<file path="src/rtl/exib_pkg.sv">
// Shared definitions for the display-result sequencer: state encoding and defaults.
package exib_pkg;

   typedef enum logic [1:0] {
      StOcioso  = 2'd0,
      StCaptura = 2'd1,
      StRevisao = 2'd2,
      StFim     = 2'd3
   } estado_e;

   localparam int unsigned NInstrDef  = 16;
   localparam logic [31:0] EndCodeDef = 32'h05F5E0FF;

endpackage

</file>
<file path="src/rtl/exib_sequenciador_if.sv">
// Single-port synchronous-read RAM bus between the sequencer (master) and the result memory.
interface exib_sequenciador_if #(
   parameter int unsigned ADDR_W = 5
) ();

   logic              mem_we;
   logic [ADDR_W-1:0] mem_addr;
   logic [31:0]       mem_wdata;
   logic [31:0]       mem_rdata;

   modport master (output mem_we, output mem_addr, output mem_wdata, input mem_rdata);
   modport slave  (input mem_we, input mem_addr, input mem_wdata, output mem_rdata);

endinterface

</file>
<file path="src/rtl/exib_debounce.sv">
// Push-button conditioner: 2-FF synchronizer, stability filter and rising-edge pulse.
module exib_debounce #(
   parameter int unsigned DEB_CYCLES = 50000
) (
   input  logic Clk,
   input  logic reset,
   input  logic proximo,
   output logic passo
);

   localparam int unsigned CntW = (DEB_CYCLES > 1) ? $clog2(DEB_CYCLES) : 1;
   localparam logic [CntW-1:0] CntMax = CntW'(DEB_CYCLES - 1);

   logic            sync1_q, sync2_q;
   logic            level_q, level_d;
   logic            level_dly_q;
   logic            passo_q, passo_d;
   logic [CntW-1:0] cnt_q, cnt_d;

   // The level only flips after DEB_CYCLES consecutive disagreeing samples.
   always_comb begin
      level_d = level_q;
      cnt_d   = '0;
      if (sync2_q != level_q) begin
         if (cnt_q == CntMax) begin
            level_d = ~level_q;
         end else begin
            cnt_d = cnt_q + 1'b1;
         end
      end
      passo_d = level_q & ~level_dly_q;
   end

   always_ff @(posedge Clk or posedge reset) begin
      if (reset) begin
         sync1_q     <= 1'b0;
         sync2_q     <= 1'b0;
         level_q     <= 1'b0;
         level_dly_q <= 1'b0;
         cnt_q       <= '0;
         passo_q     <= 1'b0;
      end else begin
         sync1_q     <= proximo;
         sync2_q     <= sync1_q;
         level_q     <= level_d;
         level_dly_q <= level_q;
         cnt_q       <= cnt_d;
         passo_q     <= passo_d;
      end
   end

   assign passo = passo_q;

endmodule

</file>
<file path="src/rtl/exib_sequenciador.sv">
// Captures N_INSTR ALU results into RAM, then replays them one per button press,
// ending with END_CODE and wrapping back to word 0.
module exib_sequenciador
   import exib_pkg::*;
#(
   parameter int unsigned N_INSTR    = NInstrDef,
   parameter int unsigned ADDR_W     = 5,
   parameter int unsigned DEB_CYCLES = 50000,
   parameter logic [31:0] END_CODE   = EndCodeDef
) (
   input  logic                       Clk,
   input  logic                       reset,
   input  logic                       inicio,
   input  logic                       valido,
   input  logic [31:0]                resultadoALU,
   input  logic                       proximo,
   exib_sequenciador_if.master        mem,
   output logic [31:0]                saida,
   output logic                       fim,
   output logic [1:0]                 estado
);

   typedef logic [ADDR_W:0] cnt_t;
   localparam cnt_t LastWr = cnt_t'(N_INSTR - 1);
   localparam cnt_t NWords = cnt_t'(N_INSTR);

   logic passo;

   exib_debounce #(
      .DEB_CYCLES(DEB_CYCLES)
   ) u_debounce (
      .Clk    (Clk),
      .reset  (reset),
      .proximo(proximo),
      .passo  (passo)
   );

   estado_e           estado_q, estado_d;
   cnt_t              wr_cnt_q, wr_cnt_d;
   cnt_t              rd_cnt_q, rd_cnt_d;
   logic [1:0]        rd_stage_q, rd_stage_d;
   logic              mem_we_q, mem_we_d;
   logic [ADDR_W-1:0] mem_addr_q, mem_addr_d;
   logic [31:0]       mem_wdata_q, mem_wdata_d;
   logic [31:0]       saida_q, saida_d;
   logic              fim_q, fim_d;

   always_comb begin
      estado_d    = estado_q;
      wr_cnt_d    = wr_cnt_q;
      rd_cnt_d    = rd_cnt_q;
      rd_stage_d  = rd_stage_q;
      mem_we_d    = 1'b0;
      mem_addr_d  = mem_addr_q;
      mem_wdata_d = mem_wdata_q;
      saida_d     = saida_q;
      fim_d       = fim_q;
      case (estado_q)
         StOcioso: begin
            if (inicio) begin
               estado_d = StCaptura;
               wr_cnt_d = '0;
            end
         end
         StCaptura: begin
            if (valido) begin
               mem_we_d    = 1'b1;
               mem_addr_d  = wr_cnt_q[ADDR_W-1:0];
               mem_wdata_d = resultadoALU;
               wr_cnt_d    = wr_cnt_q + 1'b1;
               if (wr_cnt_q == LastWr) begin
                  estado_d = StRevisao;
                  rd_cnt_d = '0;
               end
            end
         end
         StRevisao: begin
            if (inicio) begin
               estado_d   = StCaptura;
               wr_cnt_d   = '0;
               fim_d      = 1'b0;
               rd_stage_d = 2'd0;
            end else if (rd_stage_q == 2'd1) begin
               rd_stage_d = 2'd2;
            end else if (rd_stage_q == 2'd2) begin
               // RAM data for the address issued two edges ago is valid now.
               saida_d    = mem.mem_rdata;
               rd_stage_d = 2'd0;
            end else if (passo) begin
               if (rd_cnt_q == NWords) begin
                  estado_d = StFim;
                  saida_d  = END_CODE;
                  fim_d    = 1'b1;
               end else begin
                  mem_addr_d = rd_cnt_q[ADDR_W-1:0];
                  rd_cnt_d   = rd_cnt_q + 1'b1;
                  rd_stage_d = 2'd1;
               end
            end
         end
         StFim: begin
            if (inicio) begin
               estado_d   = StCaptura;
               wr_cnt_d   = '0;
               fim_d      = 1'b0;
               rd_stage_d = 2'd0;
            end else if (passo) begin
               // Wrap: the same press also launches the read of word 0.
               estado_d   = StRevisao;
               fim_d      = 1'b0;
               mem_addr_d = '0;
               rd_cnt_d   = cnt_t'(1);
               rd_stage_d = 2'd1;
            end
         end
         default: estado_d = StOcioso;
      endcase
   end

   always_ff @(posedge Clk or posedge reset) begin
      if (reset) begin
         estado_q    <= StOcioso;
         wr_cnt_q    <= '0;
         rd_cnt_q    <= '0;
         rd_stage_q  <= 2'd0;
         mem_we_q    <= 1'b0;
         mem_addr_q  <= '0;
         mem_wdata_q <= '0;
         saida_q     <= '0;
         fim_q       <= 1'b0;
      end else begin
         estado_q    <= estado_d;
         wr_cnt_q    <= wr_cnt_d;
         rd_cnt_q    <= rd_cnt_d;
         rd_stage_q  <= rd_stage_d;
         mem_we_q    <= mem_we_d;
         mem_addr_q  <= mem_addr_d;
         mem_wdata_q <= mem_wdata_d;
         saida_q     <= saida_d;
         fim_q       <= fim_d;
      end
   end

   assign mem.mem_we    = mem_we_q;
   assign mem.mem_addr  = mem_addr_q;
   assign mem.mem_wdata = mem_wdata_q;
   assign saida         = saida_q;
   assign fim           = fim_q;
   assign estado        = estado_q;

endmodule
</file>
<file path="src/flat_wrapper.sv">
// flat-port wrapper written by rule: the top's interface ports become plain ports
module exib_sequenciador_flat import exib_pkg::*;
#(
   parameter int unsigned N_INSTR    = NInstrDef,
   parameter int unsigned ADDR_W     = 5,
   parameter int unsigned DEB_CYCLES = 50000,
   parameter logic [31:0] END_CODE   = EndCodeDef
)
  (Clk, reset, inicio, valido, resultadoALU, proximo, saida, fim, estado, mem_mem_we, mem_mem_addr, mem_mem_wdata, mem_mem_rdata);
  exib_sequenciador_if #(.ADDR_W(ADDR_W)) mem_i ();
  input  logic Clk;
  input  logic reset;
  input  logic inicio;
  input  logic valido;
  input  logic [31:0] resultadoALU;
  input  logic proximo;
  output logic [31:0] saida;
  output logic fim;
  output logic [1:0] estado;
  output wire logic [$bits(mem_i.mem_we)-1:0] mem_mem_we;
  output wire logic [$bits(mem_i.mem_addr)-1:0] mem_mem_addr;
  output wire logic [$bits(mem_i.mem_wdata)-1:0] mem_mem_wdata;
  input wire logic [$bits(mem_i.mem_rdata)-1:0] mem_mem_rdata;
  assign mem_mem_we = mem_i.mem_we;
  assign mem_mem_addr = mem_i.mem_addr;
  assign mem_mem_wdata = mem_i.mem_wdata;
  assign mem_i.mem_rdata = mem_mem_rdata;
  exib_sequenciador #(.N_INSTR(N_INSTR), .ADDR_W(ADDR_W), .DEB_CYCLES(DEB_CYCLES), .END_CODE(END_CODE)) u_core (.Clk(Clk), .reset(reset), .inicio(inicio), .valido(valido), .resultadoALU(resultadoALU), .proximo(proximo), .mem(mem_i), .saida(saida), .fim(fim), .estado(estado));
endmodule
</file>
<file path="config.mk">
export PLATFORM = ihp-sg13g2
export DESIGN_NAME = exib_sequenciador_flat
export DESIGN_NICKNAME = d
export VERILOG_FILES = /design/src/rtl/exib_pkg.sv /design/src/rtl/exib_sequenciador_if.sv /design/src/rtl/exib_debounce.sv /design/src/rtl/exib_sequenciador.sv /design/src/flat_wrapper.sv
export SDC_FILE = /design/constraint.sdc
export NUM_CORES = 1
export LEC_CHECK = 0
export ABC_CLOCK_PERIOD_IN_PS = 7200
export BUFFER_PORTS_ARGS = -buffer_cell sg13g2_buf_4
export CAP_MARGIN = 0
export CORE_MARGIN = 17
export CORE_UTILIZATION = 57
export DETAILED_ROUTE_END_ITERATION = 7
export HOLD_SLACK_MARGIN = 0.06
export MAX_ROUTING_LAYER = Metal4
export PLACE_DENSITY = 0.92
export SLEW_MARGIN = 20
export SYNTH_ARGS = -nofsm -noshare
export SYNTH_HDL_FRONTEND = slang
export SYNTH_SLANG_ARGS = --single-unit
export TNS_END_PERCENT = 50
</file>
<file path="constraint.sdc">
create_clock -name Clk -period 7.2 [get_ports Clk]
set_input_delay 1.8 -clock Clk [delete_from_list [all_inputs] [get_ports Clk]]
set_output_delay 1.8 -clock Clk [all_outputs]
set_load 0.02 [all_outputs]
</file>
* After elaboration in Yosys (flattened, before gate mapping)
Index checks and enable logic that the tools add are counted.
Word-level totals: memories kept 0, logic and storage cells 121, bits in writable memories 0, flip-flop bits (word level) 108, bits in latches 0, bits in read-only memories 0
Cells by class: bitwise operators 5, shifts and indexed selects 0, reductions and logical operators 15, magnitude comparators 0, add/sub/neg operators 3, divide/modulo/power cells 0, multiplexer cells 56, multipliers 0, eq/ne operators 27
Operators by type and width (number):
- $mux W32 | 3
- $mux W6 | 11
- $mux W5 | 8
- $mux W2 | 17
- $mux W16 | 2
- $ne A2 B2 Y1 const B | 9
- $pmux W6 S3 | 1
- $add A16 B1 Y16 const B | 1
- $eq A16 B16 Y1 const B | 1
- $pmux W5 S3 | 1
- $add A6 B1 Y6 const B | 2
- $ne A3 B3 Y1 const B | 4
- $pmux W6 S2 | 1
- $ne A5 B3 Y1 const B | 2
- $reduce_and A10 Y1 | 1
- $mux W1 | 9
- $reduce_and A9 Y1 | 1
- $pmux W2 S4 | 1
- $reduce_and A8 Y1 | 1
- $eq A2 B2 Y1 const B | 3
- $eq A6 B4 Y1 const B | 1
- $eq A6 B5 Y1 const B | 1
- $reduce_and A2 Y1 | 3
- $reduce_and A6 Y1 | 1
- 14 further kinds | 21

* Longest topological paths before layout
word-level depth 7, gate-level depth with buffers 7

* Hierarchy
From an unflattened synthesis, not the netlist that was laid out.
Unflattened totals: cells, all modules 435, area total of the unflattened synthesis 8686.6 um2
Modules (own cells, without submodules):
- exib_sequenciador | instances 1, cells each 343, area an instance 6959.2 um2
- exib_debounce | instances 1, cells each 92, area an instance 1727.3 um2

* Least setup slack after synthesis
Ideal clock, no wire load.
kind in2reg, start point in inicio, end point reg u_core.rd_cnt_q[2], setup time 0.118 ns, arrival 2.555 ns, data required time 7.082 ns, stages on the path 7, buffers on the path 2, setup slack 4.527 ns, cell sequence buf_4 > nor2b_1 > a22oi_1 > a221oi_1 > buf_2 > nand3_1 > mux2_1
On the way: cells in the longest elaborated chain, start to end 2, elaborated cells on any way between the ends 3, classes of those cells eq/ne: 2; reduce/logical: 1
Ends and longest elaborated chain:
- start, declared | line flat_wrapper.sv:13 | input logic inicio;
- $ne A2 B2 Y1 (no source line)
- $reduce_and A10 Y1 (no source line) *
- end signal, assigned | line exib_sequenciador.sv:134 | rd_cnt_q <= rd_cnt_d;
- end, declared | line exib_sequenciador.sv:40 | cnt_t rd_cnt_q, rd_cnt_d;
Mark *: on every way between the ends. The rest lies on a longest branch, timed or not. A chain may end at the register's enable or synchronous reset.

==> results.json <==
{
  "cts_num_sinks": 108,
  "p_per_area_mw_per_mm2": 190.0,
  "cts_buffer_depth": 2,
  "rr_worst_depth": 7,
  "hold_viol_final": 0,
  "netlist_instances": 424,
  "path_buf_inv": 6,
  "required_ns": 7.35,
  "portBuffers": 141,
  "max_slew_margin": 0.8641,
  "start_kind": "input pin",
  "tap_cells": 0,
  "htreeDepth": 4,
  "hpwl_um": 13530,
  "cts_buffers": 17,
  "critPathMaxStageDelay_ns": 0.25,
  "syn_area_per_cell_um2": 20.28,
  "antenna_left": 0,
  "grt_pass1_vias": 3704,
  "crit_fanout": 8,
  "root_buffer": "buf_4",
  "p_leak_uw": 0.3017,
  "die_width_um": 156.8,
  "cts_hold_buf": 0,
  "floorplan.rows": 31,
  "dpl_cell_area_mm2": 0.01071,
  "slowest_stage": "buf_1",
  "crit_type": "input pin to async pin",
  "min_path_type": "flop to flop",
  "rsz0062_at_grt": "false",
  "wl_metal2_um": 9624,
  "wl_um": 16760,
  "synth_common_cells": "dfrbpq_1, inv_1, mux2_1",
  "end_kind": "async pin",
  "cp_top_family": "buffers and inverters",
  "violations": "max-fanout violations",
  "dr.pass1.iters": 4,
  "insertion_delay_ns": 0.33,
  "gp_congestion": 0.7290,
  "synth_area_leaders": "dfrbpq_1, mux2_1, inv_1",
  "critPathMostFrequentCell": "buf_1",
  "drive_gt1_frac": 0.2694,
  "drc": 0,
  "post-cts-setup-buffers": 0,
  "io_pins": 142,
  "ys_ff_latch": 108,
  "die-area_mm2": 0.02459,
  "vias": 3609,
  "synth_warnings": 1,
  "fin_area_mm2": 0.01112,
  "antenna_found_initial": 0,
  "tns_ns": 0,
  "nets": 672,
  "netlist-cell-type-count": 31,
  "min_period_ns": 2.699,
  "skew_ns": 0.004455,
  "nFillCells": 524,
  "initial_utilization": 0.5995,
  "synth-main-ff-cell": "dfrbpq_1",
  "cts_tree": "done",
  "syn_area_mm2": 0.008598,
  "r2r_end": "u_core.saida[29]$_DFFE_PP0P_",
  "drv_slew": 0,
  "syn_to_final_growth_pct": 29.35,
  "grt_max_degree": 17,
  "grt_pass1_wl_um": 25980,
  "hp-start": "u_core.u_debounce.sync1_q$_DFF_PP0_",
  "cp.arrival_ns": 2.85,
  "detail_route.wl_per_cell_um": 27.71,
  "wl_metal3_um": 6645,
  "worstMarginPinSlew_ns": 0.3408,
  "worstHoldPathCells": 0,
  "cts_resized": 0,
  "drt_iter0_markers": 151,
  "vdd_drop_max_uv": 3269,
  "whs_endpoint": "u_core.u_debounce.sync2_q$_DFF_PP0_",
  "diodes": 0,
  "syn_nets": 493,
  "track_usage": 0.1292,
  "dr_wl_metal4_um": 492,
  "fanout_violations": 1,
  "synth-seq-area-share": 0.6154,
  "max_cap_violations": 0,
  "fin_crit_sh": 0.3748,
  "coreArea_mm2": 0.01434,
  "ff2ff_setup_slack_ns": 5.68,
  "fmax_ghz": 0.3706,
  "fp.dieH_um": 156.8,
  "worstPathCellList": "buf_4 -> inv_1 -> buf_1 -> buf_1 -> buf_1 -> buf_1",
  "run_status": "finished with violations",
  "rr_startpoint": "u_core.rd_cnt_q[0]$_DFFE_PP0P_",
  "overflow": 0,
  "whs_ns": 0.2010,
  "synth_top_cell_by_area": "dfrbpq_1",
  "finalCoreUtilization": 0.7755,
  "setup_viol": 0,
  "synth.top_cell.area_share": 0.6154,
  "yosysMostFrequentCell": "dfrbpq_1",
  "drt-vias-per-instance": 5.965,
  "clk_pin_slew_ns": 0.03
}
stage by stage:
step	total power, µW	worst slack, ns	std cells
after floorplan	1501	3.337	424
after global placement	1805	4.231	584
after detailed placement	1829	4.179	584
after CTS	2131	4.504	605
after global routing	2208	4.444	605
final	2113	4.501	605
placed cells by master (no fill, tap or decap), types with 17 or more instances in the layout:
| cell | n |
|---|---|
| a21o_1 | 17 |
| a22oi_1 | 23 |
| and2_1 | 20 |
| buf_1 | 36 |
| buf_4 | 142 |
| dfrbpq_1 | 108 |
| inv_1 | 55 |
| mux2_1 | 38 |
| nand2_1 | 18 |
| nor2_1 | 26 |
worst max path at each step:
stage / startpoint / end / slack, ns / cells past startpoint
after floorplan: reset / u_core.estado[0]$_DFFE_PP0P_ / 3.34 / 1
after detailed placement: reset / u_core.mem.mem_wdata[25]$_DFFE_PP0P_ / 4.18 / 6
final: reset / u_core.mem.mem_wdata[25]$_DFFE_PP0P_ / 4.50 / 6
after CTS: reset / u_core.mem.mem_wdata[23]$_DFFE_PP0P_ / 4.50 / 6
after global placement: reset / u_core.mem.mem_wdata[23]$_DFFE_PP0P_ / 4.23 / 6
after global routing: reset / u_core.mem.mem_wdata[25]$_DFFE_PP0P_ / 4.44 / 6
registers in the layout (all words and copies together) (netlist names):
register,count
u_core.estado,2
u_core.mem.mem_wdata,32
u_core.fim,1
u_core.u_debounce.passo,1
u_core.u_debounce.sync1_q,1
u_core.rd_cnt_q,6
u_core.mem.mem_addr,5
u_core.u_debounce.cnt_q,16
u_core.rd_stage_q,2
u_core.u_debounce.level_dly_q,1
u_core.u_debounce.level_q,1
u_core.wr_cnt_q,6
u_core.u_debounce.sync2_q,1
u_core.mem.mem_we,1
u_core.saida,32
per-layer routing:
layer / share of wire / global-route usage
Metal4: 0.029 / 0.0001844
Metal3: 0.40 / 0.1291
Metal2: 0.57 / 0.2585
Metal5: 0 / -
cells by family after synthesis:
group / after synthesis / share of synthesized area
AND/OR/NAND/NOR: 126 / 0.1346
flip-flops: 108 / 0.6154
buffers and inverters: 68 / 0.05529
AO/OA/AOI/OAI: 64 / 0.08073
multiplexers: 38 / 0.08019
XOR/XNOR: 20 / 0.03377
cell type report:
class / instances / area, µm² / share of cell area
Timing Repair Buffer: 177 / 2308 / 0.2075
Sequential cell: 108 / 5291 / 0.4757
Clock buffer: 17 / 391.9 / 0.03524
Multi-Input combinational cell: 248 / 2832 / 0.2546
Inverter: 51 / 277.6 / 0.02496
Clock inverter: 4 / 21.77 / 0.001958
power by group:
group          total, µW  switching, µW  internal (µW)
logic                623            294            329
registers           1190           91.4           1100
clock network        300            131            169
total               2110            516           1600
Power figures use the tool's default switching activity.
